**src/rtl/dice_pkg.sv**
```systemverilog
// Shared types and widths for the dice roll sequencer.
package dice_pkg;

  localparam int SUM_W   = 11;
  localparam int VALUE_W = 7;

  typedef enum logic [2:0] {
    DIE_D4      = 3'd0,
    DIE_D6      = 3'd1,
    DIE_D8      = 3'd2,
    DIE_D10     = 3'd3,
    DIE_D12     = 3'd4,
    DIE_D20     = 3'd5,
    DIE_D100    = 3'd6,
    DIE_INVALID = 3'd7
  } die_e;

  typedef enum logic [1:0] {
    S_IDLE = 2'd0,
    S_REQ  = 2'd1,
    S_GAP  = 2'd2,
    S_DONE = 2'd3
  } state_e;

endpackage

```
**src/rtl/dice_face_lut.sv**
```systemverilog
// Die code to face count; invalid code maps to 0.
module dice_face_lut
  import dice_pkg::*;
(
  input  die_e               die,
  output logic [VALUE_W-1:0] faces
);

  always_comb begin
    faces = '0;
    case (die)
      DIE_D4:   faces = 7'd4;
      DIE_D6:   faces = 7'd6;
      DIE_D8:   faces = 7'd8;
      DIE_D10:  faces = 7'd10;
      DIE_D12:  faces = 7'd12;
      DIE_D20:  faces = 7'd20;
      DIE_D100: faces = 7'd100;
      default:  faces = '0;
    endcase
  end

endmodule

```
**src/rtl/dice_roll_sequencer.sv**
```systemverilog
// Requests N rolls from an external generator, accumulating the sum and
// natural-max/min/error flags; timeout is a down-counter per requested roll.
module dice_roll_sequencer
  import dice_pkg::*;
#(
  parameter int TIMEOUT_CYCLES = 64,
  parameter int COUNT_W        = 4
) (
  input  logic               clk,
  input  logic               rst_n,
  input  logic               start,
  input  logic [2:0]         die_sel,
  input  logic [COUNT_W-1:0] dice_count,
  input  logic               abort,
  output logic               roll_req,
  output logic [2:0]         roll_die,
  input  logic               roll_ack,
  input  logic [VALUE_W-1:0] roll_value,
  output logic [SUM_W-1:0]   sum,
  output logic               done,
  output logic               busy,
  output logic               nat_max,
  output logic               nat_min,
  output logic               err
);

  localparam int              TMO_W    = $clog2(TIMEOUT_CYCLES + 1);
  localparam logic [TMO_W-1:0] TMO_LOAD = TMO_W'(TIMEOUT_CYCLES - 1);

  state_e               state, state_nxt;
  die_e                 die_q;
  logic [COUNT_W-1:0]   remaining;
  logic [TMO_W-1:0]     tmo_cnt;
  logic [VALUE_W-1:0]   faces;
  logic [VALUE_W-1:0]   clamped;
  logic [SUM_W:0]       sum_wide;
  logic [SUM_W-1:0]     sum_add;
  logic                 val_ok;
  logic                 launch;
  logic                 accept;
  logic                 tmo_hit;

  dice_face_lut u_lut (
    .die   (die_q),
    .faces (faces)
  );

  assign roll_die = die_q;
  assign busy     = (state != S_IDLE);
  assign launch   = (state == S_IDLE) && start && !abort;

  // Out-of-range faces (including 0) are replaced by the face count
  assign val_ok   = (roll_value != '0) && (roll_value <= faces);
  assign clamped  = val_ok ? roll_value : faces;
  assign sum_wide = {1'b0, sum} + {{(SUM_W + 1 - VALUE_W){1'b0}}, clamped};
  assign sum_add  = sum_wide[SUM_W] ? '1 : sum_wide[SUM_W-1:0];

  always_ff @(posedge clk or negedge rst_n) begin
    if (!rst_n) state <= S_IDLE;
    else        state <= state_nxt;
  end

  always_comb begin
    state_nxt = state;
    roll_req  = 1'b0;
    done      = 1'b0;
    accept    = 1'b0;
    tmo_hit   = 1'b0;
    case (state)
      S_IDLE: begin
        if (start)
          state_nxt = (die_e'(die_sel) == DIE_INVALID) ? S_DONE : S_REQ;
      end
      S_REQ: begin
        roll_req = 1'b1;
        if (roll_ack) begin
          accept    = !abort;
          state_nxt = (remaining == COUNT_W'(1)) ? S_DONE : S_GAP;
        end else if (tmo_cnt == '0) begin
          tmo_hit   = !abort;
          state_nxt = S_DONE;
        end
      end
      S_GAP:  state_nxt = S_REQ;
      S_DONE: begin
        done      = !abort;
        state_nxt = S_IDLE;
      end
      default: state_nxt = S_IDLE;
    endcase
    if (abort) state_nxt = S_IDLE;
  end

  always_ff @(posedge clk or negedge rst_n) begin
    if (!rst_n) begin
      die_q     <= DIE_D4;
      remaining <= '0;
      tmo_cnt   <= '0;
      sum       <= '0;
      nat_max   <= 1'b0;
      nat_min   <= 1'b0;
      err       <= 1'b0;
    end else if (launch) begin
      die_q     <= die_e'(die_sel);
      remaining <= (dice_count == '0) ? COUNT_W'(1) : dice_count;
      tmo_cnt   <= TMO_LOAD;
      sum       <= '0;
      nat_max   <= 1'b0;
      nat_min   <= 1'b0;
      err       <= (die_e'(die_sel) == DIE_INVALID);
    end else if (accept) begin
      sum       <= sum_add;
      remaining <= remaining - COUNT_W'(1);
      tmo_cnt   <= TMO_LOAD;
      if (!val_ok)               err     <= 1'b1;
      if (roll_value == faces)   nat_max <= 1'b1;
      if (roll_value == 7'd1)    nat_min <= 1'b1;
    end else if (tmo_hit) begin
      err       <= 1'b1;
    end else if (state == S_REQ && !abort && !roll_ack) begin
      tmo_cnt   <= tmo_cnt - TMO_W'(1);
    end
  end

endmodule
```
**config.mk**
```make
export PLATFORM = asap7
export DESIGN_NAME = dice_roll_sequencer
export DESIGN_NICKNAME = d
export VERILOG_FILES = /design/src/rtl/dice_pkg.sv /design/src/rtl/dice_face_lut.sv /design/src/rtl/dice_roll_sequencer.sv
export SDC_FILE = /design/constraint.sdc
export NUM_CORES = 1
export LEC_CHECK = 0
export BUFFER_PORTS_ARGS = -buffer_cell BUFx3_ASAP7_75t_R
export CORE_ASPECT_RATIO = 0.5
export CORE_MARGIN = 1.5
export CORE_UTILIZATION = 45
export CORNER = TC
export DETAILED_ROUTE_END_ITERATION = 10
export GPL_ROUTABILITY_DRIVEN = 0
export PLACE_DENSITY = 0.67
export SYNTH_ARGS = -nofsm -noshare
export SYNTH_HDL_FRONTEND = slang
export SYNTH_HIERARCHICAL = 1
export SYNTH_MINIMUM_KEEP_SIZE = 0
export SYNTH_SLANG_ARGS = --single-unit
```
**constraint.sdc**
```tcl
# times in ps, capacitances in fF
create_clock -name clk -period 485 [get_ports clk]
set_input_delay 97 -clock clk [delete_from_list [all_inputs] [get_ports clk]]
set_output_delay 97 -clock clk [all_outputs]
set_load 0.5 [all_outputs]
```
==> results of run 1 <==
synthesized netlist by cell type, drive strengths merged:
cell type,instances
NOR3,1
OR5,1
OA31,2
OA211,12
AO21,32
DFFASRHQN,30
FA,1
AO211,8
INV,43
AND2,15
OR2,6
TIELO,1
AND3,19
AND4,7
OAI22,3
AOI221,5
OA21,9
NAND2,23
OR3,10
BUF,12
AO221,3
AO32,4
AOI22,3
NOR2,10
MAJ,2
AO31,2
AOI211,3
OAI21,2
AOI21,8
XNOR2,14
OR4,5
XOR2,3
TIEHI,1
AO22,1
metrics by stage:
| step | utilization [%] | TNS [ps] |
|---|---|---|
| after floorplan | - | -69.38 |
| after global placement | 56.35 | -29.21 |
| after detailed placement | 56.35 | -74.05 |
| after CTS | 58.62 | -82.97 |
| after global routing | 59.08 | -221.4 |
| final | 59.08 | -69.93 |
kinds of logic (layout without fill, tap and decap cells):
| kind of cell | Yosys count | count (layout) |
|---|---|---|
| AO/OA/AOI/OAI | 97 | 98 |
| XOR/XNOR | 17 | 17 |
| adder cells (fa/ha/maj) | 3 | 3 |
| buffers and inverters | 55 | 139 |
| flip-flops | 30 | 30 |
| other | 2 | 31 |
| AND/OR/NAND/NOR | 97 | 97 |
path summary, 6_finish.rpt:
path	endpoint	slack, ps	cells after the start
max	sum[6]$_DFFE_PN0P_	-17	17
min	state[0]$_DFFE_PN0P_	49	1
max reg2reg	sum[6]$_DFFE_PN0P_	-17	17
min reg2reg	nat_min$_DFFE_PN0P_	60	1
max in group asynchronous	sum[0]$_DFFE_PN0P_	409	1
min in group clk	remaining[2]$_DFFE_PN0P_	59	3
worst reg2reg max path: stages, from the launching register on:
cell and delay [ps]:
DFFASRHQNx1 60, INVx2 15, INVx2 13, AND3x1 26, AO21x2 22, XNOR2x1 24
OA21x2 24, AND3x4 26, AO21x2 27, AO211x2 33, NAND2x2 12, FAx1 39
AOI221x1 40, AOI221x1 29, BUFx3 27, NOR3x1 16, OA211x2 35, AOI211x1 14
power by group through the flow:
stage / registers, mW / logic [mW] / clock network (mW)
6_report: 0.0865 / 0.198 / 0.0531
3_3_place_gp: 0.0876 / 0.183 / 0
5_1_grt: 0.0875 / 0.206 / 0.0562
4_1_cts: 0.0863 / 0.195 / 0.0534
3_5_place_dp: 0.0877 / 0.186 / 0
2_1_floorplan: 0.0845 / 0.136 / 0
registers in the layout, indices dropped and copies added (netlist names):
signal,count
err,1
roll_die,3
state,2
remaining,4
sum,11
nat_min,1
nat_max,1
tmo_cnt,7
repair_timing:
action                     in CTS  in global routing
setup endpoints to repair       7                 11
setup buffers                   8                  3
pin swaps                       8                 14
gates cloned                    1                  0
gates resized for setup         4                  6
routing by layer:
metal | share of wire, % | vias to the layer above
M1 | - | 1249
M2 | 38 | 1749
M3 | 49 | 169
M4 | 8.9 | 33
M5 | 3.6 | 0
M6 | 0 | 0
M7 | 0 | -
final cells by class:
cell class / instances / area (µm²) / area share (%)
multi-input combinational: 215 / 25.44 / 50.43
sequential: 30 / 11.37 / 22.54
timing repair buffer: 89 / 8.136 / 16.13
inverter: 43 / 1.983 / 3.931
tap: 48 / 1.400 / 2.775
tie: 31 / 1.356 / 2.688
clock buffer: 6 / 0.6853 / 1.358
clock inverter: 1 / 0.07290 / 0.1445
==> impl_metrics.ini, run 1 <==
[power]
comb_power_share_pct = 58.6
p_leak_nw = 43.56
p_seq_share_pct = 25.7
p_switching_mw = 0.1319
p_per_area_nw_per_um2 = 6683
p_clk_share_pct = 15.8
finalPower_mw = 0.3372
vdd_drop_max_mv = 1.823
p_int_mw = 0.2052
switching_share_pct = 39.13

[sta]
max_slew.worst_pin.slew_ps = 98.51
timing.fmax_ghz = 1.991
hold_ws_ps = 49.18
worst_slew_margin_rel_pct = 69.21
setup_viol = 7
slew_violations = 0
period_share_pct = 103.6
hold_viol = 0
fin_worst_skew_ps = 3.199
rsz0062_at_grt = yes
finalCriticalPeriod_ps = 502.2
fin_ws_ps = -17.23

[setup_path]
startpoint = roll_die[0]$_DFFE_PN0P_
startpoint_type = flip-flop
critical_path_required_ps = 522
path_cells = INVx2, INVx2, AND3x1, AO21x2, XNOR2x1, OA21x2, AND3x4, AO21x2, AO211x2, NAND2x2, FAx1, AOI221x1, AOI221x1, BUFx3, NOR3x1, OA211x2, AOI211x1
cp_max_fo = 4
crit_buf_inv = 3
critPathTopFamily = compound AO/OA/AOI/OAI gates
cp.arrival_ps = 539
crit_path_end_kind = flip-flop
r2r_start = roll_die[0]$_DFFE_PN0P_
cpMaxStageDelayCell = DFFASRHQNx1
max_stage_delay_ps = 60
worstSetupPathType = reg2reg

[hold_path]
hp-class = in2async

[route]
wl_m2_um = 325
drt_iter0_drc = 95
wl_um = 850
drcViolationCount = 0
vias = 3200
wl_m3_um = 416
wl_per_cell_um = 1.836
viasPerCell = 6.911
wl_m4_um = 76
ant_nets = 0
dr.pass1.iters = 5

[grt]
use_m2_pct = 15.38
grt_max_degree = 31
grt_use_m4_pct = 1.458
grt_pass1_wl_um = 1401
grt_pass1_vias = 2968
grt_use_m3_pct = 14.30
grt_busiest_layer = M2
grtUsageTotal_pct = 6.847
overflow = 0

[cells_and_area]
diodes = 0
final_common_cell = BUFx3
final_layout_size_suffix_gt1_share_pct = 44.82
fill_cells = 432
fin_cells = 463
area_delta_synth_final_pct = 28.29
most-common-layout-cells = BUFx3 (83), INVx1 (36), DFFASRHQNx1 (30), TIEHIx1 (30), AO21x1 (25)
fin_area_um2 = 50.45
layout.nets = 435

[synthesis]
syn_area_um2 = 39.32
yosys.area_share.simple_pct = 22.84
synthDistinctLibCells = 43
synth_top_area_share_pct = 28.92
yosys-top-cells-area = DFFASRHQNx1 (29%), AO21x1 (6.0%), NAND2x1 (5.1%), AO211x2 (4.7%), INVx1 (4.4%)
synth_largest_area_cell = DFFASRHQNx1
yosysSeqAreaShare_pct = 28.92
synth_comb_area_leader = compound AO/OA/AOI/OAI gates
synth_compound_area_share_pct = 32.00
yosys_warnings = 33
syn_inst = 301
synth_adder_area_share_pct = 1.187
avgSynthCellArea_um2 = 0.1306
ys_ff_latch = 30
synth_xor_area_share_pct = 7.119

[clock_tree]
hold_buffers = 0
cts_inserted_buffers = 5
clk_path_buf_depth = 2
htreeDepth = 2
cts_root_buf = BUFx4
clk_pin_slew_worst_paths_ps = 21
cts_tree = done
cts_sinks = 30
clock_latency_ps = 55

[place]
post_dp_cell_area_um2 = 48.11
portBuffers = 38
place_inst = 445
dp_hpwl_um = 684.1
dp_slack_ps = -21.47

[floorplan]
die_h_um = 9.610
die_x_um = 16.22
dieArea_um2 = 155.9
ios = 39
row_count = 24
core_area_um2 = 85.38
start_util_pct = 46.06

[status]
outcome = finished, violations left
violations = setup timing

[flow_run]
max_cap_violations = 0
(Power assumes the default switching activity.)
==> inputs of run 2 (changes only) <==
Settings changed: CELL_PAD_IN_SITES_DETAIL_PLACEMENT set to 1, CELL_PAD_IN_SITES_GLOBAL_PLACEMENT set to 1, CORE_UTILIZATION 45 to 42, PLACE_DENSITY 0.67 to not set, PLACE_DENSITY_LB_ADDON set to 0.1.
==> impl_metrics.ini, run 2 (synthesis results as in run 1) <==
[clock_tree]
clock_latency_ps = 55
cts_tree = done
htreeDepth = 2
cts_inserted_buffers = 5
clk_path_buf_depth = 2
clk_pin_slew_worst_paths_ps = 20
cts_sinks = 30
cts_root_buf = BUFx4

[power]
p_clk_share_pct = 15.3
p_int_mw = 0.2142
vdd_drop_max_mv = 1.413
switching_share_pct = 38.96
comb_power_share_pct = 60.0
p_leak_nw = 43.61
p_per_area_nw_per_um2 = 6948
p_switching_mw = 0.1367
p_seq_share_pct = 24.7
finalPower_mw = 0.3510

[sta]
hold_viol = 0
setup_viol = 8
worst_slew_margin_rel_pct = 68.67
fin_worst_skew_ps = 2.879
max_slew.worst_pin.slew_ps = 100.3
finalCriticalPeriod_ps = 511.6
fin_ws_ps = -26.57
timing.fmax_ghz = 1.955
slew_violations = 0
rsz0062_at_grt = yes
period_share_pct = 105.5

[status]
outcome = finished, violations left
violations = setup timing

[setup_path]
r2r_end = sum[8]$_DFFE_PN0P_
crit_top_cell = AO211x2
r2r_start = roll_die[1]$_DFFE_PN0P_
max_stage_delay_ps = 66
reg2reg_depth = 15
cp.arrival_ps = 550
cpMaxStageDelayCell = DFFASRHQNx1
startpoint_type = flip-flop
critical_path_required_ps = 523
crit_path_end_kind = flip-flop
cp_max_fo = 5
regToRegSetupSlack_ps = -27
path_cells = INVx2, BUFx6f, AND3x4, XNOR2x1, AND2x4, AO32x1, AO21x2, AO211x2, NAND2x2, FAx1, AOI221x1, AOI221x1, AO211x2, AND4x1, AO211x2
worstSetupPathType = reg2reg

[hold_path]
hp-class = in2async

[route]
drcViolationCount = 0
vias = 3285
viasPerCell = 7.065
drt_iter0_drc = 38
wl_um = 965
wl_per_cell_um = 2.075
dr.pass1.iters = 2
ant_nets = 0

[grt]
overflow = 0
grt_pass1_vias = 3169
grt_max_degree = 31
grtUsageTotal_pct = 7.172
grt_pass1_wl_um = 1556

[floorplan]
row_count = 24
die_x_um = 16.68
ios = 39
dieArea_um2 = 164.2
core_area_um2 = 88.53
start_util_pct = 44.42
die_h_um = 9.842

[cells_and_area]
largest_register = sum
layout.nets = 437
final_layout_size_suffix_gt1_share_pct = 44.84
reg.largest.list = sum x11, tmo_cnt x7, remaining x4
most-common-layout-cells = BUFx3 (86), INVx1 (36), DFFASRHQNx1 (30), TIEHIx1 (30), AO21x1 (25)
area_delta_synth_final_pct = 28.48
fin_area_um2 = 50.52
largest_reg_flops = 11
final_common_cell = BUFx3
diodes = 0

[place]
post_dp_cell_area_um2 = 48.23
dp_slack_ps = -28.63
dp_hpwl_um = 767.7
portBuffers = 38

[flow_run]
max_cap_violations = 0
run 2: cell count changes in the layout (fill, tap and decap cells not counted), sizes merged:
cell   previous run  this run
BUF              95        98
AO211             9         8
run 2: per-layer routing:
layer	track usage, %	vias up	share of wire, %	routed length (µm)
M7	0	-	0	0
M6	0	0	0	0
M5	2.076	0	3.2	31
M4	1.345	33	6.9	67
M3	14.66	149	49	473
M2	16.52	1854	41	393
M1	-	1249	-	-
run 2: how the worst max path moves through the flow:
stage / from / endpoint / cells after the start
floorplan: roll_die[0]$_DFFE_PN0P_ / sum[8]$_DFFE_PN0P_ / 17
global placement: roll_die[1]$_DFFE_PN0P_ / sum[6]$_DFFE_PN0P_ / 15
detailed placement: roll_die[1]$_DFFE_PN0P_ / sum[6]$_DFFE_PN0P_ / 15
CTS: roll_die[1]$_DFFE_PN0P_ / sum[6]$_DFFE_PN0P_ / 15
global route: roll_die[1]$_DFFE_PN0P_ / sum[8]$_DFFE_PN0P_ / 15
finish: roll_die[1]$_DFFE_PN0P_ / sum[8]$_DFFE_PN0P_ / 15
run 2: power groups by stage:
stage                     clock network, mW  registers, mW  logic, mW
after floorplan                           0         0.0845      0.136
after global placement                    0         0.0876      0.185
after CTS                            0.0539         0.0868      0.203
after global routing                 0.0559         0.0876      0.219
final                                0.0536         0.0869      0.211
after detailed placement                  0         0.0880      0.188
run 2: area by class of cell:
cell class / instances / area, µm²
fill: 657 / 38.01
multi-input combinational: 214 / 25.25
sequential: 30 / 11.37
timing repair buffer: 92 / 8.398
inverter: 43 / 1.983
tap: 48 / 1.400
tie: 31 / 1.356
clock buffer: 6 / 0.6853
clock inverter: 1 / 0.07290
run 2: repair_timing:
action | CTS | global route
hold buffers | 0 | 0
setup buffers | 8 | 3
pin swaps | 13 | 12
resized for setup | 8 | 3
endpoints found under the setup margin | 10 | 11
run 2: stage by stage:
stage / TNS, ps / hold slack, ps / util [%] / cells
4_1_cts: -132.2 / 51.10 / 56.62 / 462
6_report: -130.0 / 48.81 / 57.07 / 465
3_3_place_gp: -47.65 / 58.43 / 54.48 / 447
2_1_floorplan: -69.38 / 56.40 / - / 330
3_5_place_dp: -107.8 / 58.76 / 54.48 / 447
5_1_grt: -254.2 / 50.86 / 57.07 / 465
run 2: critical path, delay by kind of cell, from the launching register on:
kind / cells / cell delay, ps
compound gates: 7 / 225
simple gates: 4 / 100
flops: 1 / 66
fa+ha+maj: 1 / 38
buf+inv: 2 / 37
xor+xnor: 1 / 24
==> inputs of run 3 (changes only) <==
Settings changed: REMOVE_ABC_BUFFERS set to 1.
==> impl_metrics.ini, run 3 (synthesis results as in run 1) <==
[floorplan]
ios = 39
core_area_um2 = 88.53
die_x_um = 16.68
die_h_um = 9.842
dieArea_um2 = 164.2
start_util_pct = 44.42
row_count = 24

[hold_path]
hp-class = in2async

[sta]
period_share_pct = 104.7
fin_ws_ps = -22.65
hold_viol = 0
worst_slew_margin_rel_pct = 68.53
timing.fmax_ghz = 1.970
slew_violations = 0
max_slew.worst_pin.slew_ps = 100.7
rsz0062_at_grt = yes
finalCriticalPeriod_ps = 507.6
fin_worst_skew_ps = 3.251
hold_ws_ps = 48.78
setup_viol = 10

[cells_and_area]
largest_reg_flops = 11
diodes = 0
multi_input_area_um2 = 25.15
largest_register = sum
layout.nets = 436
most-common-layout-cells = BUFx3 (88), INVx1 (34), DFFASRHQNx1 (30), TIEHIx1 (30), AO21x1 (26)
final_layout_size_suffix_gt1_share_pct = 45.32
fin_cells = 465
final_common_cell = BUFx3
fill_cells = 657
area_delta_synth_final_pct = 28.18
seq_area_um2 = 11.37
reg.largest.list = sum x11, tmo_cnt x7, remaining x4

[route]
wl_um = 964
drcViolationCount = 0
viasPerCell = 7.112
wl_per_cell_um = 2.073
wl_m4_um = 85
wl_m3_um = 451
drt_iter0_drc = 71
ant_nets = 0
wl_m2_um = 398
vias = 3307
dr.pass1.iters = 4

[grt]
grt_pass1_vias = 3178
overflow = 0
grt_max_degree = 31
grtUsageTotal_pct = 7.155
grt_pass1_wl_um = 1554

[setup_path]
path_cells = INVx2, INVx2, AND3x2, BUFx3, INVx1, AO31x2, AO32x1, AO21x2, BUFx3, AO211x2, OA211x2, AOI221x1, AOI221x1, BUFx3, OA21x2, OA211x2, AOI211x1
cp_max_fo = 4
critical_path_required_ps = 523
critPathTopFamily = compound AO/OA/AOI/OAI gates
max_stage_delay_ps = 62
crit_top_cell = BUFx3
cp.arrival_ps = 545
worstSetupPathType = reg2reg
cpMaxStageDelayCell = DFFASRHQNx1
crit_buf_inv = 6
crit_path_end_kind = flip-flop
startpoint_type = flip-flop

[clock_tree]
cts_tree = done
cts_sinks = 30
clk_path_buf_depth = 2
htreeDepth = 2
clk_pin_slew_worst_paths_ps = 22
cts_inserted_buffers = 5
cts_root_buf = BUFx4
clock_latency_ps = 56

[power]
switching_share_pct = 38.82
p_leak_nw = 43.79
p_clk_share_pct = 18.3
p_switching_mw = 0.1372
p_per_area_nw_per_um2 = 7012
comb_power_share_pct = 57.2
finalPower_mw = 0.3534
p_seq_share_pct = 24.5
p_int_mw = 0.2162
vdd_drop_max_mv = 1.480

[place]
dp_slack_ps = -39.78
dp_hpwl_um = 783
place_inst = 451
portBuffers = 38

[flow_run]
max_cap_violations = 0

[status]
outcome = finished, violations left
violations = setup timing
==> run 3: through the flow <==
step | util, % | setup TNS [ps] | instance area [µm²]
floorplan | - | -212.4 | 39.48
global placement | 54.64 | -157.4 | 48.38
detailed placement | 54.64 | -258.0 | 48.38
CTS | 56.64 | -149.5 | 50.14
global route | 56.93 | -293.4 | 50.40
finish | 56.93 | -146.2 | 50.40
==> run 3: worst paths after layout <==
kind / from / endpoint / slack [ps] / depth (start not counted)
setup / recovery: roll_die[1]$_DFFE_PN0P_ / sum[6]$_DFFE_PN0P_ / -23 / 17
setup reg to reg: roll_die[1]$_DFFE_PN0P_ / sum[6]$_DFFE_PN0P_ / -23 / 17
hold / removal: rst_n / tmo_cnt[4]$_DFFE_PN0P_ / 49 / 1
max in group asynchronous: rst_n / sum[1]$_DFFE_PN0P_ / 408 / 1
min in group clk: dice_count[2] / remaining[2]$_DFFE_PN0P_ / 59 / 3
hold reg to reg: nat_min$_DFFE_PN0P_ / nat_min$_DFFE_PN0P_ / 59 / 1
==> run 3: layout make-up <==
class	instances	area share (%)
clock buffer	7	1.765
sequential	30	22.56
multi-input combinational	214	49.90
timing repair buffer	91	16.14
tie	31	2.690
tap	48	2.777
inverter	43	3.992
clock inverter	1	0.1736
==> run 3: what timing repair did <==
item,CTS,global route
setup buffers,6,1
pin swaps,8,17
endpoints found under the setup margin,11,11
gates resized for setup,9,7
hold buffers,0,0
==> run 3: worst register-to-register path, stage delays in order (launching register included) <==
cell         delay [ps]
DFFASRHQNx1          62
INVx2                16
INVx2                14
AND3x2               33
BUFx3                20
INVx1                 8
AO31x2               21
AO32x1               36
AO21x2               32
BUFx3                21
AO211x2              27
OA211x2              39
AOI221x1             22
AOI221x1             36
BUFx3                30
OA21x2               26
OA211x2              32
AOI211x1             16
==> run 3: metal layers <==
metal	vias up	part of all wire (%)	global-route usage [%]
M7	-	0	0
M6	0	0	0
M5	0	2.9	1.750
M4	37	8.8	1.958
M3	180	47	14.26
M2	1840	41	16.60
M1	1250	-	-
==> run 3: power by group through the flow <==
| stage | clock network (mW) | registers [mW] | logic [mW] |
|---|---|---|---|
| after detailed placement | 0 | 0.0876 | 0.193 |
| after global placement | 0 | 0.0873 | 0.190 |
| final | 0.0646 | 0.0867 | 0.202 |
| after floorplan | 0 | 0.0851 | 0.130 |
| after global routing | 0.0670 | 0.0875 | 0.211 |
| after CTS | 0.0646 | 0.0864 | 0.202 |
